This run uses the ASAP7 PDK with modified .lib files. The gates' delay, capacitance and power values were changed, so the results differ from those of the original ASAP7. The other PDK files (.lef, .gds, wire RC) are unchanged.

## config.mk

```make
export PLATFORM = asap7
export DESIGN_NAME = matrix_vector_mac
export DESIGN_NICKNAME = d
export VERILOG_FILES = /design/src/rtl/matrix_vector_mac.sv
export SDC_FILE = /design/constraint.sdc
export NUM_CORES = 1
export LEC_CHECK = 0
export BC_NLDM_LIB_FILES = /design/modified/asap7sc7p5t_AO_RVT_FF_nldm_211120.lib /design/modified/asap7sc7p5t_INVBUF_RVT_FF_nldm_220122.lib /design/modified/asap7sc7p5t_OA_RVT_FF_nldm_211120.lib /design/modified/asap7sc7p5t_SIMPLE_RVT_FF_nldm_211120.lib /design/modified/asap7sc7p5t_SEQ_RVT_FF_nldm_220123.lib
export BUFFER_PORTS_ARGS = -buffer_cell BUFx2_ASAP7_75t_R
export CORE_MARGIN = 1.2
export CORE_UTILIZATION = 35
export CORNER = BC
export CTS_CLUSTER_SIZE = 14
export DETAILED_ROUTE_END_ITERATION = 16
export SLEW_MARGIN = 10
export SYNTH_ARGS = -nofsm -noshare
export SYNTH_HDL_FRONTEND = slang
export SYNTH_SLANG_ARGS = --single-unit
export TNS_END_PERCENT = 50
```

## constraint.sdc

```tcl
# times in ps, capacitances in fF
create_clock -name clk -period 717 [get_ports clk]
set_input_delay 107.55 -clock clk [delete_from_list [all_inputs] [get_ports clk]]
set_output_delay 107.55 -clock clk [all_outputs]
set_load 0.5 [all_outputs]
```

## src/rtl/matrix_vector_mac.sv

```systemverilog
// Vector x matrix engine: v = u*A (or u*A^T), one shared multiplier iterated over DIM*DIM MACs.
// Latency: out_valid rises DIM*DIM cycles after the accept edge; min period DIM*DIM+2 cycles.
// Backpressure: result held in DONE until out_ready; in_ready stays low until the result is taken.

`ifndef FLOAT_BITS
`define FLOAT_BITS 16
`endif
`ifndef FLOAT_DCM_BITS
`define FLOAT_DCM_BITS 8
`endif

module matrix_vector_mac #(
    parameter int DIM      = 2,
    parameter int WIDTH    = `FLOAT_BITS,
    parameter int FRAC     = `FLOAT_DCM_BITS,
    parameter int SATURATE = 0
) (
    input  logic                       clk,
    input  logic                       rst_n,
    input  logic                       in_valid,
    output logic                       in_ready,
    input  logic                       transpose,
    input  logic [DIM*WIDTH-1:0]       u,
    input  logic [DIM*DIM*WIDTH-1:0]   a,
    output logic                       out_valid,
    input  logic                       out_ready,
    output logic [DIM*WIDTH-1:0]       v
);

    localparam int IW = $clog2(DIM);
    localparam int PW = 2 * WIDTH;
    // One extra bit per doubling of DIM keeps the running sum from overflowing.
    localparam int AW = PW + IW;
    localparam logic [IW-1:0] LAST = IW'(DIM - 1);
    localparam logic signed [AW-1:0] SMAX = {{(AW-WIDTH+1){1'b0}}, {(WIDTH-1){1'b1}}};
    localparam logic signed [AW-1:0] SMIN = {{(AW-WIDTH+1){1'b1}}, {(WIDTH-1){1'b0}}};

    typedef enum logic [1:0] {S_IDLE, S_BUSY, S_DONE} state_t;

    state_t                   state_q;
    logic signed [WIDTH-1:0]  u_q [DIM];
    logic signed [WIDTH-1:0]  a_q [DIM][DIM];
    logic                     tr_q;
    logic [IW-1:0]            c_q;
    logic [IW-1:0]            r_q;
    logic signed [AW-1:0]     acc_q;
    logic signed [WIDTH-1:0]  v_q [DIM];
    logic                     out_valid_q;

    logic signed [WIDTH-1:0]  u_el;
    logic signed [WIDTH-1:0]  m_el;
    logic signed [PW-1:0]     prod;
    logic signed [PW-1:0]     term;
    logic signed [AW-1:0]     sum_d;
    logic signed [WIDTH-1:0]  fin_d;

    // Current MAC term: the shift is applied per term (floor), before accumulation.
    always_comb begin
        u_el  = u_q[r_q];
        m_el  = tr_q ? a_q[c_q][r_q] : a_q[r_q][c_q];
        prod  = $signed({{WIDTH{u_el[WIDTH-1]}}, u_el}) * $signed({{WIDTH{m_el[WIDTH-1]}}, m_el});
        term  = prod >>> FRAC;
        sum_d = acc_q + {{IW{term[PW-1]}}, term};
    end

    // Reduce the full-width column sum to WIDTH bits: wrap, or clamp when saturating.
    always_comb begin
        fin_d = sum_d[WIDTH-1:0];
        if (SATURATE != 0) begin
            if (sum_d > SMAX) begin
                fin_d = SMAX[WIDTH-1:0];
            end else if (sum_d < SMIN) begin
                fin_d = SMIN[WIDTH-1:0];
            end
        end
    end

    // Control FSM plus operand, accumulator and result registers.
    always_ff @(posedge clk or negedge rst_n) begin
        if (!rst_n) begin
            state_q     <= S_IDLE;
            tr_q        <= 1'b0;
            c_q         <= '0;
            r_q         <= '0;
            acc_q       <= '0;
            out_valid_q <= 1'b0;
            for (int i = 0; i < DIM; i++) begin
                u_q[i] <= '0;
                v_q[i] <= '0;
                for (int j = 0; j < DIM; j++) begin
                    a_q[i][j] <= '0;
                end
            end
        end else begin
            case (state_q)
                S_IDLE: begin
                    if (in_valid) begin
                        for (int i = 0; i < DIM; i++) begin
                            u_q[i] <= u[i*WIDTH +: WIDTH];
                            for (int j = 0; j < DIM; j++) begin
                                a_q[i][j] <= a[(i*DIM+j)*WIDTH +: WIDTH];
                            end
                        end
                        tr_q    <= transpose;
                        acc_q   <= '0;
                        c_q     <= '0;
                        r_q     <= '0;
                        state_q <= S_BUSY;
                    end
                end
                S_BUSY: begin
                    if (r_q == LAST) begin
                        // Column complete: commit it and start the next one from zero.
                        v_q[c_q] <= fin_d;
                        acc_q    <= '0;
                        r_q      <= '0;
                        if (c_q == LAST) begin
                            c_q         <= '0;
                            out_valid_q <= 1'b1;
                            state_q     <= S_DONE;
                        end else begin
                            c_q <= c_q + IW'(1);
                        end
                    end else begin
                        acc_q <= sum_d;
                        r_q   <= r_q + IW'(1);
                    end
                end
                S_DONE: begin
                    if (out_ready) begin
                        out_valid_q <= 1'b0;
                        state_q     <= S_IDLE;
                    end
                end
                default: begin
                    state_q <= S_IDLE;
                end
            endcase
        end
    end

    assign in_ready  = (state_q == S_IDLE);
    assign out_valid = out_valid_q;

    for (genvar gi = 0; gi < DIM; gi++) begin : g_vpack
        assign v[gi*WIDTH +: WIDTH] = v_q[gi];
    end

endmodule

```

## asap7_excerpts/config.mk

```make
# Excerpt of asap7/config.mk
# The design's config.mk overrides what is set with ?=.
export DONT_USE_CELLS          = *x1p*_ASAP7* *xp*_ASAP7*
export DONT_USE_CELLS          += SDF* ICG*
export IO_PLACER_H             ?= M4
export IO_PLACER_V             ?= M5
export MIN_ROUTING_LAYER       ?= M2
export MIN_CLK_ROUTING_LAYER   ?= M4
export MAX_ROUTING_LAYER       ?= M7
```

## asap7_excerpts/tech.lef

```lef
# Excerpt of asap7/lef/asap7_tech_1x_201209.lef
LAYER M1
  TYPE ROUTING ;
  DIRECTION VERTICAL ;
  PITCH 0.036 ;
  WIDTH 0.018 ;
END M1
LAYER M2
  TYPE ROUTING ;
  DIRECTION HORIZONTAL ;
  WIDTH 0.018 ;
  PITCH 0.045 0.036 ;
END M2
LAYER M3
  TYPE ROUTING ;
  DIRECTION VERTICAL ;
  PITCH 0.036 ;
  WIDTH 0.018 ;
END M3
LAYER M4
  TYPE ROUTING ;
  DIRECTION HORIZONTAL ;
  PITCH 0.048 ;
  WIDTH 0.024 ;
END M4
LAYER M5
  TYPE ROUTING ;
  DIRECTION VERTICAL ;
  PITCH 0.048 ;
  WIDTH 0.024 ;
END M5
LAYER M6
  TYPE ROUTING ;
  DIRECTION HORIZONTAL ;
  PITCH 0.064 ;
  WIDTH 0.032 ;
END M6
LAYER M7
  TYPE ROUTING ;
  DIRECTION VERTICAL ;
  PITCH 0.064 ;
  WIDTH 0.032 ;
  TYPE ROUTING ;
  DIRECTION VERTICAL ;
END M7
# Excerpt of asap7/lef/asap7sc7p5t_28_R_1x_220121a.lef
SITE asap7sc7p5t
  CLASS CORE ;
  SIZE 0.054 BY 0.270 ;
END asap7sc7p5t
```

## asap7_excerpts/setRC.tcl

```tcl
# Excerpt of asap7/setRC.tcl
# Resistance in kohm and capacitance in fF, per um of wire. Final timing uses extracted values instead.
set_layer_rc -layer M2 -resistance 4.62311E-02 -capacitance 1.84542E-01
set_layer_rc -layer M3 -resistance 3.63251E-02 -capacitance 1.53955E-01
set_layer_rc -layer M4 -resistance 2.03083E-02 -capacitance 1.89434E-01
set_layer_rc -layer M5 -resistance 1.93005E-02 -capacitance 1.71593E-01
set_layer_rc -layer M6 -resistance 1.18619E-02 -capacitance 1.76146E-01
set_layer_rc -layer M7 -resistance 1.25311E-02 -capacitance 1.47030E-01
set_wire_rc -signal -resistance 3.23151E-02 -capacitance 1.73323E-01
set_wire_rc -clock -resistance 5.13971E-02 -capacitance 1.44549E-01
```

## asap7_excerpts/modified/cells.lib

```liberty
/* Modified .lib (not the original ASAP7 values) */
/* Excerpt of the modified library that the flow read. It holds, for a selection of cell families,
   the type with the most total area after synthesis of run 1. Some cells of the worst setup path
   after synthesis of run 1 are included. Delay tables are given for some arcs of that path, cut to
   the rows and columns near its slews and loads. Of an arc's conditions, only those that set its
   delay on the path are kept. The other tables are samples, cut to their first index points. All
   files have the units and conditions of the first. Other cells, attributes and tables are omitted.
   */
/* /design/modified/asap7sc7p5t_AO_RVT_FF_nldm_211120.lib (modified) */
library (asap7sc7p5t_AO_RVT_FF_nldm_211120) {
  delay_model : table_lookup;
  capacitive_load_unit (1,ff);
  leakage_power_unit : "1pW";
  time_unit : "1ps";
  voltage_unit : "1V";
  input_threshold_pct_fall : 50;
  input_threshold_pct_rise : 50;
  nom_voltage : 0.77;
  output_threshold_pct_fall : 50;
  output_threshold_pct_rise : 50;
  slew_lower_threshold_pct_fall : 10;
  slew_lower_threshold_pct_rise : 10;
  slew_upper_threshold_pct_fall : 90;
  slew_upper_threshold_pct_rise : 90;
  lu_table_template (delay_template_7x7_x1) {
    variable_1 : input_net_transition;
    variable_2 : total_output_net_capacitance;
  }
  cell (AO21x1_ASAP7_75t_R) {
    area : 0.08748;
    leakage_power () {
      value : 45.1083;
    }
    pin (Y) {
      direction : output;
      function : "(A1 * A2) + (B)";
      max_capacitance : 46.08;
      timing () {
        related_pin : "A2";
        timing_sense : positive_unate;
        timing_type : combinational;
        cell_fall (delay_template_7x7_x1) {
          index_1 ("5, 10");
          index_2 ("0.72, 1.44");
          values ( \
            "7.16587, 8.31628", \
            "7.89424, 9.04026" \
          );
        }
      }
    }
    pin (A1) {
      direction : input;
      capacitance : 0.570407;
    }
    pin (A2) {
      direction : input;
      capacitance : 0.583439;
    }
    pin (B) {
      direction : input;
      capacitance : 0.583706;
    }
  }
}
/* /design/modified/asap7sc7p5t_INVBUF_RVT_FF_nldm_220122.lib (modified) */
library (asap7sc7p5t_INVBUF_RVT_FF_nldm_211120) {
  lu_table_template (delay_template_7x7_x1) {
    variable_1 : input_net_transition;
    variable_2 : total_output_net_capacitance;
  }
  cell (BUFx2_ASAP7_75t_R) {
    area : 0.0729;
    leakage_power () {
      value : 55.6663;
    }
    pin (Y) {
      direction : output;
      function : "A";
      max_capacitance : 92.16;
      timing () {
        related_pin : "A";
        timing_sense : positive_unate;
        timing_type : combinational;
        cell_rise (delay_template_7x7_x1) {
          index_1 ("5, 10, 20");
          index_2 ("5.76, 11.52, 23.04");
          values ( \
            "14.8201, 20.7953, 32.5416", \
            "16.0048, 21.979, 33.722", \
            "18.0899, 24.0632, 35.8145" \
          );
        }
      }
    }
    pin (A) {
      direction : input;
      capacitance : 0.744384;
    }
  }
  cell (INVx1_ASAP7_75t_R) {
    area : 0.04374;
    leakage_power () {
      value : 16.9604;
    }
    pin (Y) {
      direction : output;
      function : "!A";
      max_capacitance : 46.08;
      timing () {
        related_pin : "A";
        timing_sense : negative_unate;
        timing_type : combinational;
        cell_fall (delay_template_7x7_x1) {
          index_1 ("20, 40");
          index_2 ("1.44, 2.88");
          values ( \
            "5.89292, 8.32816", \
            "7.54969, 10.8427" \
          );
        }
      }
    }
    pin (A) {
      direction : input;
      capacitance : 0.895668;
    }
  }
}
/* /design/modified/asap7sc7p5t_OA_RVT_FF_nldm_211120.lib (modified) */
library (asap7sc7p5t_OA_RVT_FF_nldm_211120) {
  lu_table_template (delay_template_7x7_x1) {
    variable_1 : input_net_transition;
    variable_2 : total_output_net_capacitance;
  }
  cell (OA21x2_ASAP7_75t_R) {
    area : 0.10206;
    leakage_power () {
      value : 54.4608;
    }
    pin (Y) {
      direction : output;
      function : "(A1 * B) + (A2 * B)";
      max_capacitance : 92.16;
      timing () {
        related_pin : "A2";
        timing_sense : positive_unate;
        timing_type : combinational;
        cell_rise (delay_template_7x7_x1) {
          index_1 ("5, 10");
          index_2 ("1.44, 2.88, 5.76");
          values ( \
            "10.3457, 12.0725, 15.0448", \
            "11.283, 13.0095, 15.9784" \
          );
        }
      }
    }
    pin (A1) {
      direction : input;
      capacitance : 0.711111;
    }
    pin (A2) {
      direction : input;
      capacitance : 0.745763;
    }
    pin (B) {
      direction : input;
      capacitance : 0.731769;
    }
  }
}
/* /design/modified/asap7sc7p5t_SIMPLE_RVT_FF_nldm_211120.lib (modified) */
library (asap7sc7p5t_SIMPLE_RVT_FF_nldm_250407) {
  lu_table_template (delay_template_7x7) {
    variable_1 : input_net_transition;
    variable_2 : total_output_net_capacitance;
  }
  power_lut_template (power_template_7x7) {
    variable_1 : input_transition_time;
    variable_2 : total_output_net_capacitance;
  }
  cell (AND2x2_ASAP7_75t_R) {
    area : 0.08748;
    cell_leakage_power : 76.7672;
    leakage_power () {
      value : 76.7672;
    }
    pin (Y) {
      direction : output;
      function : "(A * B)";
      max_capacitance : 92.16;
      internal_power () {
        related_pin : "B";
        rise_power (power_template_7x7) {
          index_1 ("5, 10, 20");
          index_2 ("1.44, 2.88, 5.76");
          values ( \
            "0.479303, 0.495309, 0.510715", \
            "0.472056, 0.486046, 0.503011", \
            "0.462935, 0.471589, 0.48976" \
          );
        }
      }
    }
    pin (A) {
      direction : input;
      capacitance : 0.667322;
    }
    pin (B) {
      direction : input;
      capacitance : 0.680873;
    }
  }
  cell (AND4x1_ASAP7_75t_R) {
    area : 0.10206;
    pin (Y) {
      direction : output;
      function : "(A * B * C * D)";
      max_capacitance : 46.08;
      timing () {
        related_pin : "D";
        timing_sense : positive_unate;
        timing_type : combinational;
        cell_rise (delay_template_7x7) {
          index_1 ("5, 10, 20");
          index_2 ("2.88, 5.76");
          values ( \
            "18.1473, 23.3523", \
            "18.512, 23.7189", \
            "19.1543, 24.3636" \
          );
        }
      }
    }
    pin (A) {
      direction : input;
      capacitance : 0.775956;
    }
    pin (B) {
      direction : input;
      capacitance : 0.724354;
    }
    pin (C) {
      direction : input;
      capacitance : 0.722291;
    }
    pin (D) {
      direction : input;
      capacitance : 0.743466;
    }
  }
  cell (FAx1_ASAP7_75t_R) {
    area : 0.20412;
    cell_leakage_power : 82.8951;
    leakage_power () {
      value : 82.8951;
    }
    pin (CON) {
      direction : output;
      function : "(!A * !B) + (!A * !CI) + (!B * !CI)";
      max_capacitance : 46.08;
      internal_power () {
        related_pin : "CI";
        rise_power (power_template_7x7) {
          index_1 ("5, 10");
          index_2 ("0.72, 1.44, 2.88");
          values ( \
            "0.33264, 0.334931, 0.336618", \
            "0.327744, 0.331337, 0.33444" \
          );
        }
      }
    }
    pin (SN) {
      direction : output;
      function : "(A * B * !CI) + (A * !B * CI) + (!A * B * CI) + (!A * !B * !CI)";
      max_capacitance : 46.08;
      timing () {
        related_pin : "CI";
        timing_sense : non_unate;
        timing_type : combinational;
        cell_fall (delay_template_7x7) {
          index_1 ("5, 10");
          index_2 ("0.72, 1.44");
          values ( \
            "13.3882, 18.0462", \
            "14.0954, 18.7799" \
          );
        }
      }
    }
    pin (A) {
      direction : input;
      capacitance : 2.34977;
    }
    pin (B) {
      direction : input;
      capacitance : 2.57828;
    }
    pin (CI) {
      direction : input;
      capacitance : 1.89898;
    }
  }
  cell (NAND2x1_ASAP7_75t_R) {
    area : 0.08748;
    cell_leakage_power : 60.6089;
    leakage_power () {
      value : 60.6089;
    }
    pin (Y) {
      direction : output;
      function : "(!A) + (!B)";
      max_capacitance : 46.08;
      timing () {
        related_pin : "A";
        timing_sense : negative_unate;
        timing_type : combinational;
        cell_rise (delay_template_7x7) {
          index_1 ("5, 10");
          index_2 ("0.72, 1.44, 2.88");
          values ( \
            "4.18767, 5.26889, 7.37062", \
            "5.07275, 6.16043, 8.27647" \
          );
        }
      }
    }
    pin (A) {
      direction : input;
      capacitance : 1.10056;
    }
    pin (B) {
      direction : input;
      capacitance : 1.10216;
    }
  }
  cell (NOR2x1_ASAP7_75t_R) {
    area : 0.08748;
    cell_leakage_power : 21.5603;
    leakage_power () {
      value : 21.5603;
    }
    pin (Y) {
      direction : output;
      function : "(!A * !B)";
      max_capacitance : 46.08;
      timing () {
        related_pin : "A";
        timing_sense : negative_unate;
        timing_type : combinational;
        cell_rise (delay_template_7x7) {
          index_1 ("5, 10, 20");
          index_2 ("0.72, 1.44");
          values ( \
            "3.63815, 4.65107", \
            "4.29164, 5.33689", \
            "5.13354, 6.37977" \
          );
        }
      }
    }
    pin (A) {
      direction : input;
      capacitance : 0.958707;
    }
    pin (B) {
      direction : input;
      capacitance : 0.971687;
    }
  }
  cell (OR2x2_ASAP7_75t_R) {
    area : 0.08748;
    cell_leakage_power : 43.7876;
    leakage_power () {
      value : 43.7876;
    }
    pin (Y) {
      direction : output;
      function : "(A) + (B)";
      max_capacitance : 92.16;
      timing () {
        related_pin : "B";
        timing_sense : positive_unate;
        timing_type : combinational;
        cell_rise (delay_template_7x7) {
          index_1 ("5, 10");
          index_2 ("1.44, 2.88, 5.76");
          values ( \
            "6.7616, 7.93665, 10.0069", \
            "7.5215, 8.6943, 10.767" \
          );
        }
      }
    }
    pin (A) {
      direction : input;
      capacitance : 0.562637;
    }
    pin (B) {
      direction : input;
      capacitance : 0.560601;
    }
  }
  cell (TIEHIx1_ASAP7_75t_R) {
    area : 0.04374;
    cell_leakage_power : 0.484314;
    leakage_power () {
      value : 0.484314;
    }
    pin (H) {
      direction : output;
      function : "1";
    }
  }
  cell (XNOR2x1_ASAP7_75t_R) {
    area : 0.17496;
    pin (Y) {
      direction : output;
      function : "(A * B) + (!A * !B)";
      max_capacitance : 46.08;
      timing () {
        related_pin : "B";
        timing_sense : positive_unate;
        timing_type : combinational;
        when : "A";
        cell_rise (delay_template_7x7) {
          index_1 ("5, 10");
          index_2 ("1.44, 2.88");
          values ( \
            "9.6186, 11.1161", \
            "10.1804, 11.6802" \
          );
        }
      }
    }
    pin (A) {
      direction : input;
      capacitance : 1.52991;
    }
    pin (B) {
      direction : input;
      capacitance : 1.54631;
    }
  }
  cell (XNOR2x2_ASAP7_75t_R) {
    area : 0.16038;
    cell_leakage_power : 112.686;
    leakage_power () {
      value : 112.686;
    }
    pin (Y) {
      direction : output;
      function : "(A * B) + (!A * !B)";
      max_capacitance : 92.16;
    }
    pin (A) {
      direction : input;
      capacitance : 0.984838;
    }
    pin (B) {
      direction : input;
      capacitance : 0.923049;
    }
  }
}
/* /design/modified/asap7sc7p5t_SEQ_RVT_FF_nldm_220123.lib (modified) */
library (asap7sc7p5t_SEQ_RVT_FF_nldm_220123) {
  lu_table_template (delay_template_7x7) {
    variable_1 : input_net_transition;
    variable_2 : total_output_net_capacitance;
  }
  power_lut_template (passive_power_template_7x1) {
    variable_1 : input_transition_time;
  }
  cell (DFFASRHQNx1_ASAP7_75t_R) {
    area : 0.37908;
    leakage_power () {
      value : 118.216;
    }
    pin (QN) {
      direction : output;
      function : "IQN";
      max_capacitance : 46.08;
      timing () {
        related_pin : "CLK";
        timing_sense : non_unate;
        timing_type : rising_edge;
        cell_rise (delay_template_7x7) {
          index_1 ("5, 10");
          index_2 ("2.88, 5.76, 11.52");
          values ( \
            "24.0788, 29.1114, 37.6721", \
            "24.8734, 29.9049, 38.4849" \
          );
        }
      }
    }
    pin (CLK) {
      direction : input;
      capacitance : 0.488057;
      internal_power () {
        when : "(!D * !RESETN * !SETN * !QN)";
        rise_power (passive_power_template_7x1) {
          index_1 ("5, 10, 20");
          values ( \
            "0.177285, 0.17472, 0.172235" \
          );
        }
      }
    }
    pin (D) {
      direction : input;
      capacitance : 0.604726;
    }
    pin (RESETN) {
      direction : input;
      capacitance : 0.778822;
    }
    pin (SETN) {
      direction : input;
      capacitance : 1.12953;
    }
    ff (IQN,IQNN) {
      clear : "!SETN";
      clocked_on : "CLK";
      next_state : "!D";
      preset : "!RESETN";
    }
  }
}
```

The following results are with the modified .lib, not the original.
# Yosys cells after proc, flatten, opt, wreduce, memory -nomap -nowiden
# Cells that the tools add are included.
# op_classes
n_addsub,3
n_mul,1
magnitude_cmp,3
n_eq_ne,6
n_mux,37
bitwise_logic,2
n_reduce_logical,10
# ops
op,count
$mux 32,6
$mux 16,11
$mux 33,2
$pmux 33 s2,1
$add 33x33->33,1
$bwmux 32,1
$mul 16x16->32,1
$demux 16 s1,1
$mux 2,4
$ne 2x2->1 const B,4
$reduce_and 4->1,2
$mux 1,7
$pmux 1 s2,3
$pmux 2 s3,1
$reduce_and 2->1,3
$ge 2x2->1 const B,2
$not 1->2,2
$reduce_bool 2->1,2
$reduce_and 3->1,1
$add 1x1->1 const B,2
$eq 2x1->1 const B,1
$eq 2x2->1 const B,1
$logic_not 2->1,1
$lt 2x1->1 const B,1
$logic_and 1x1->1,1
# totals
reg_bits,167
out_inout_bits,34

# Longest topological paths before layout
# Gate-level depths: netlist of run 1.
# depth
word_depth,12
ltp_mapped,40
ltp_nobuf,35

# Least setup slack after synthesis of run 1
# Ideal clock, no wire load.
# synth_timing
path_kind,flip-flop to flip-flop
startpoint,reg tr_q
endpoint,reg v_q (netlist bit v[29])
t_arrival_ps,516.6
t_required_ps,709.5
path_slack_ps,192.9
path_stages_with_launch,40
path_buffers,5
period_less_slack_ps,524.1
path_cell_list,DFFASRHQNx1 INVx2 BUFx2 BUFx2 BUFx2 AO21x1 AO21x1 AOI21x1 BUFx2 BUFx2 AND2x2 FAx1 INVx1 FAx1 INVx1 AND2x2 FAx1 XOR2x2 [... 4 more ...] AO31x2 AO211x2 OA211x2 XOR2x2 FAx1 FAx1 INVx1 NOR2x1 OA211x2 OR4x1 OR2x2 OA21x2 AO221x1 AND4x1 OA222x2 OA31x2 XNOR2x1 OA21x2
# synth_between
elab_chain_len,4
# synth_lines
element,line_no,text
from (decl),43,logic tr_q;
from (signal assigned),104,tr_q <= transpose;
$mux 16,60,m_el = tr_q ? a_q[c_q][r_q] : a_q[r_q][c_q];
$mul 16x16->32,61,"prod = $signed({{WIDTH{u_el[WIDTH-1]}}, u_el}) * $signed({{WIDTH{m_el[WIDTH-1]}}, m_el});"
$add 33x33->33,63,"sum_d = acc_q + {{IW{term[PW-1]}}, term};"
$bwmux 32,114,v_q[c_q] <= fin_d;
"to (signal, indexed assignment)",114,
to (decl),47,logic signed [WIDTH-1:0] v_q [DIM];
# No other way between the ends.
# A chain may end at the register's enable or synchronous reset.

# Final worst setup path of run 1
# layout_timing
startpoint,reg r_q
endpoint,reg v_q (netlist bit v[29])
# layout_between
elab_chain_len,11
elab_cells_between_ends,18
classes_between,add/sub: 1; mul: 1; mux: 14; bitwise: 1; reduce/logical: 1
# layout_lines
element,line_no,text
from (decl),45,logic [IW-1:0] r_q;
from (signal assigned),126,r_q <= r_q + IW'(1);
$not 1->2 (implied by the code),"59, 60",
$mux 32 (implied by the code) (3 in series),60,
$mux 16 (implied by the code) (3 in series),60,
$mux 16,60,
$mul 16x16->32,61,
$add 33x33->33,63,
$bwmux 32,114,
# Parallel ways exist; a longest one is shown, timed or not. The select of a mux whose other input is x is not followed.

# Use of the excerpt's cells after synthesis of run 1
# synth_cells_by_type
cell_type,count,area_um2
DFFASRHQNx1,150,56.862
FAx1,176,35.925
AND2x2,205,17.933
AO21x1,187,16.359
XNOR2x2,91,14.595
INVx1,292,12.772
NOR2x1,140,12.247
NAND2x1,113,9.885
BUFx2,85,6.196
OA21x2,46,4.695
OR2x2,33,2.887
AND4x1,19,1.939
XNOR2x1,4,0.700
TIEHIx1,1,0.044
types not in the excerpt (29),314,39.439
all cells,1856,232.478

# Slew, load and delay along the worst setup path after synthesis of run 1
# Ideal clock, no wire load.
# synth_path_start
path_kind,flip-flop to flip-flop
launch_clk_at_ps,0.0
# synth_arcs
cell_type,arc,edge_in_out,in_slew_ps,load_fF,cell_delay_ps
DFFASRHQNx1,CLK -> QN,rise -> rise,0.0,5.96,28.6
INVx2,A -> Y,rise -> fall,23.4,2.99,6.1
BUFx2,A -> Y,fall -> fall,7.4,5.81,15.6
BUFx2,A -> Y,fall -> fall,13.4,5.81,17.1
BUFx2,A -> Y,fall -> fall,13.4,5.63,16.9
AO21x1,A1 -> Y,fall -> fall,13.1,0.58,8.6
AO21x1,A2 -> Y,fall -> fall,3.5,1.14,7.6
AOI21x1,B -> Y,fall -> rise,4.9,2.16,6.0
BUFx2,A -> Y,rise -> rise,10.0,6.92,17.2
BUFx2,A -> Y,rise -> rise,18.0,8.85,20.9
AND2x2,A -> Y,rise -> rise,22.4,1.90,11.5
FAx1,CI -> SN,rise -> fall,6.2,0.90,14.7
[... 16 more ...],--,--,--,--,--
INVx1,A -> Y,rise -> fall,22.1,2.86,8.5
NOR2x1,A -> Y,fall -> rise,10.8,1.20,5.1
OA211x2,A1 -> Y,rise -> rise,6.6,0.59,12.3
OR4x1,B -> Y,rise -> rise,5.2,2.51,7.8
OR2x2,B -> Y,rise -> rise,8.7,0.75,6.8
OA21x2,A2 -> Y,rise -> rise,3.0,1.50,10.1
AO221x1,A1 -> Y,rise -> rise,6.1,0.74,10.7
AND4x1,D -> Y,rise -> rise,5.2,2.98,18.3
OA222x2,C2 -> Y,rise -> rise,14.6,2.21,19.9
OA31x2,A1 -> Y,rise -> rise,9.3,1.53,15.2
XNOR2x1,B -> Y,rise -> rise,6.8,1.88,10.3
OA21x2,A1 -> Y,rise -> rise,10.3,0.60,10.8
# synth_path_end
t_arrival_ps,516.6
t_required_ps,709.5
path_slack_ps,192.9

The following results are with the modified .lib, not the original.
==> results.tsv, run 1 <==
metric	value	unit
status	finished clean	
finalNonFillerCells	2322	
die_area	793.7	µm²
yosys_register_bits	150	
crit_buf_inv	5	
wl_per_cell	2.194	µm
hpwlAfterDp	4117	µm
grt_first_pass_wirelength	8080	µm
synthCells	1856	
grt-ovfl-total	0	
maxCapViolCount	0	
drv_slew	0	
cts_hold_buf	0	
ant_nets	0	
via_per_inst	6.934	
first_pass_iters	4	
nets	2350	
cts_made_buffers	17	
fin_crit	604.1	ps
slowest_stage	AOI221x1	
hold_viol	0	
cts-resized-gates	0	
arrival	648	ps
rsz0062_at_grt	false	
synth_cell_types	43	
antenna_cells	0	
area_delta_synth_final	10.28	%
r2r-start	r_q	
end_kind	flip-flop	
gp_congestion	0.5832	
wl	5094	µm
first_iter_violations	383	
clk_latency	63	ps
io_pins	135	
post-cts-setup-buffers	0	
initial_core_util	35.64	%
tightest_slew	254.1	ps
placed_cells	2290	
num_rows	94	
utilization	39.30	%
crit_family	compound AO/OA/AOI/OAI gates	
cts.sinks	150	
die_h	28.17	µm
critical_path.max_stage_delay	53	ps
cp_max_fo	29	
fin_skew	15.32	ps
yosys_warnings	1	
worstHoldStart	acc_q[2]	
max_slew_margin	20.59	%
vias	16100	
post-route-period-util	84.25	%
required	761	ps
htreeDepth	4	
clockBufferDepth	2	
yosysSeqAreaShare	24.46	%
avgSynthCellArea	0.1253	µm²
hold_path.class	reg2reg	
grt_use_total	7.848	%
fmax	1.655	GHz
cp-start-kind	flip-flop	
drc_errors	0	
dieWidth	28.17	µm
worst_hold_slack	21.60	ps
path_common_cell	FAx1	
cts_tree	done	
synth.cell_area	232.5	µm²
portBuffers	134	
synth_async_sr_flop_share	100.0	%
setup_viol	0	
final.setup.tns	0	ps
synth-main-ff-cell	DFFASRHQNx1	
cts-root-buf	BUFx8	
critPathLaunch	r_q	
grt_max_degree	88	
critical_path_class	reg2reg	
coreArea	652.4	µm²
final_common_cell	INVx1	
drive_gt1_share	31.11	%
mostFrequentLayoutCells	292 x INVx1, 205 x AND2x2, 187 x AO21x1	
clk_pin_slew	9	ps
grt_pass1_vias	15060	
## per-stage QoR
step / instance area, µm² / setup WS, ps
final: 256.4 / 112.9
after global routing: 256.4 / 96.73
after CTS: 256.4 / 117.9
after detailed placement: 249.9 / 123.1
after global placement: 249.3 / 131.9
after floorplan: 239.0 / 192.9
## cell type report
type	count	area, µm²
tap	236	6.882
fill	3208	396.0
clock buffer	20	5.570
clock inverter	12	0.9331
tie	150	6.561
timing repair buffer	139	10.73
inverter	294	12.89
sequential	150	56.86
multi-input combinational	1321	155.9
## state kept, by name, summed over array words and instances, names as in the netlist
signal	flops
a_q	64
acc_q	16
c_q	1
out_valid	1
r_q	1
state_q	2
tr_q	1
u_q	32
v	32
## logic make-up after synthesis
logic type / synth area share [%]
simple gates: 23.85
xor+xnor: 8.993
compound gates: 17.03
other cells: 0.01881
flops: 24.46
fa+ha+maj: 17.20
buf+inv: 8.448
## worst register-to-register path: cells and delay by family (launching register included)
| family | cells | stage delay [ps] |
|---|---|---|
| xor+xnor | 5 | 76 |
| simple gates | 10 | 120 |
| buf+inv | 5 | 76 |
| fa+ha+maj | 5 | 99 |
| flops | 1 | 50 |
| compound gates | 10 | 174 |
## path summary, 6_finish.rpt
check | slack, ps | cells past startpoint | endpoint
min in group asynchronous | 80 | 1 | v[17]
max in group asynchronous | 484 | 2 | a_q[21]
min | 22 | 1 | acc_q[2]
min reg2reg | 22 | 1 | acc_q[2]
max | 113 | 35 | v[29]
max reg2reg | 113 | 35 | v[29]
## cell usage after synthesis, types with 2 or more instances
master,number,area (µm²)
AND2x2,205,17.93
AND3x1,47,4.112
AND4x1,19,1.939
AND5x1,4,0.4666
AO211x2,3,0.6998
AO21x1,187,16.36
AO221x1,8,1.166
AO22x1,18,2.362
AO32x1,10,1.166
AOI211x1,6,1.050
AOI21x1,34,3.966
AOI221x1,5,1.021
BUFx2,85,6.197
BUFx3,3,0.2624
BUFx6f,2,0.2916
DFFASRHQNx1,150,56.86
FAx1,176,35.93
INVx1,292,12.77
INVx2,2,0.1166
MAJx2,31,4.068
NAND2x1,113,9.885
NAND3x1,4,0.6415
NOR2x1,140,12.25
NOR3x1,4,0.6415
OA211x2,17,1.983
OA21x2,46,4.695
OA31x2,9,1.968
OAI21x1,12,1.400
OAI22x1,6,0.8748
OR2x2,33,2.887
OR3x1,28,2.449
OR4x1,16,1.633
OR5x1,4,0.4666
XNOR2x1,4,0.6998
XNOR2x2,91,14.59
XOR2x2,35,5.613
## per-layer routing
| metal | wire [µm] | global-route usage, % | vias to the layer above |
|---|---|---|---|
| M1 | - | - | 5812 |
| M2 | 1881 | 18.43 | 9307 |
| M3 | 2673 | 16.72 | 896 |
| M4 | 457 | 1.643 | 83 |
| M5 | 81 | 1.221 | 2 |
| M6 | 1 | 0 | 0 |
| M7 | 0 | 0 | - |
Power of run 1 is left out: the tool's default activity adds up to more than one toggle a clock period on the data nets, which glitch-free logic cannot reach.
==> run 2, diff against run 1 <==
Clock period 717 ps to 530 ps, I/O delays scaled along.
The following results are with the modified .lib, not the original.
==> results.tsv, run 2 (synthesis results as in run 1) <==
metric	value	unit
num_rows	94	
cts_made_buffers	17	
first_pass_iters	4	
grt_max_degree	98	
arrival	557	ps
wl_per_cell	2.207	µm
mostFrequentLayoutCells	292 x INVx1, 205 x AND2x2, 187 x AO21x1	
dp_slack	20.67	ps
cp-start-kind	flip-flop	
clockBufferDepth	2	
via_per_inst	6.928	
cts.sinks	150	
hold_path.class	reg2reg	
cts-root-buf	BUFx8	
top_register	a_q	
die_area	793.7	µm²
drc_errors	0	
portBuffers	134	
nets	2375	
final_common_cell	INVx1	
rsz0062_at_grt	false	
wl	5180	µm
fin_crit	514.6	ps
max_slew_margin	39.26	%
gp_congestion	0.5862	
area_delta_synth_final	11.10	%
initial_core_util	35.64	%
crit_buf_inv	5	
cts_hold_buf	0	
io_pins	135	
post-route-period-util	97.10	%
setup_slack	15.38	ps
path_common_cell	FAx1	
fill_cells	3250	
clk_latency	63	ps
drive_gt1_share	31.93	%
coreArea	652.4	µm²
antenna_cells	0	
hold_viol	0	
critical_path.max_stage_delay	37	ps
clk_pin_slew	9	ps
htreeDepth	4	
critical_path_class	reg2reg	
rrSetupSlack	15	ps
worst_hold_slack	21.19	ps
hpwlAfterDp	4307	µm
die_h	28.17	µm
final.setup.tns	0	ps
largest_register_ffs	64	
utilization	39.59	%
vias	16260	
end_kind	flip-flop	
status	finished clean	
slowest_stage	DFFASRHQNx1	
grt-ovfl-total	0	
tightest_slew	194.4	ps
ant_nets	0	
fin_skew	16.58	ps
first_iter_violations	411	
fmax	1.943	GHz
crit_family	compound AO/OA/AOI/OAI gates	
dieWidth	28.17	µm
setup_viol	0	
maxCapViolCount	0	
grt_pass1_vias	15120	
drv_slew	0	
required	572	ps
grt_first_pass_wirelength	8216	µm
grt_use_total	8.029	%
cts_tree	done	
cp_max_fo	32	
run 2: cell types whose count changed in the layout (fill, tap and decap cells not counted), moves of 2 or more:
| cell | before | now |
|---|---|---|
| BUFx3 | 1 | 28 |
| INVx5 | 2 | 4 |
| BUFx2 | 136 | 134 |
| INVx2 | 5 | 3 |
run 2: metrics by stage:
stage,std cells,instance area [µm²]
after floorplan,2005,239.0
after global placement,2313,251.4
after detailed placement,2314,251.6
after CTS,2347,258.3
after global routing,2347,258.3
final,2347,258.3
run 2: layout make-up:
class / instances / area, µm² / area share (%)
Multi-Input combinational cell: 1321 / 155.9 / 60.38
Sequential cell: 150 / 56.86 / 22.02
Inverter: 294 / 12.90 / 4.996
Timing Repair Buffer: 164 / 12.51 / 4.843
Tap cell: 236 / 6.882 / 2.664
Tie cell: 150 / 6.561 / 2.540
Clock buffer: 19 / 5.540 / 2.145
Clock inverter: 13 / 1.079 / 0.4177
run 2: path summary, 6_finish.rpt:
kind	start	to	cells after the start
max in group asynchronous	rst_n	a_q[40]	2
worst max register to register	tr_q	v[29]	35
worst min-delay path	acc_q[2]	acc_q[2]	1
min in group asynchronous	rst_n	v[25]	1
worst max-delay path	tr_q	v[29]	35
worst min register to register	acc_q[2]	acc_q[2]	1
run 2: timing repair:
item,CTS,global route
resized for setup,1,0
endpoints found under the setup margin,3,0
setup buffers,1,0
run 2: metal layers:
layer	GRT usage, %	routed length, µm	up-vias
M2	19.00	1969	9368
M4	2.048	471	108
M3	16.65	2648	917
M7	0	0	-
M5	1.336	86	4
M1	-	-	5864
M6	0	3	0
Power of run 2 is left out for the same reason.
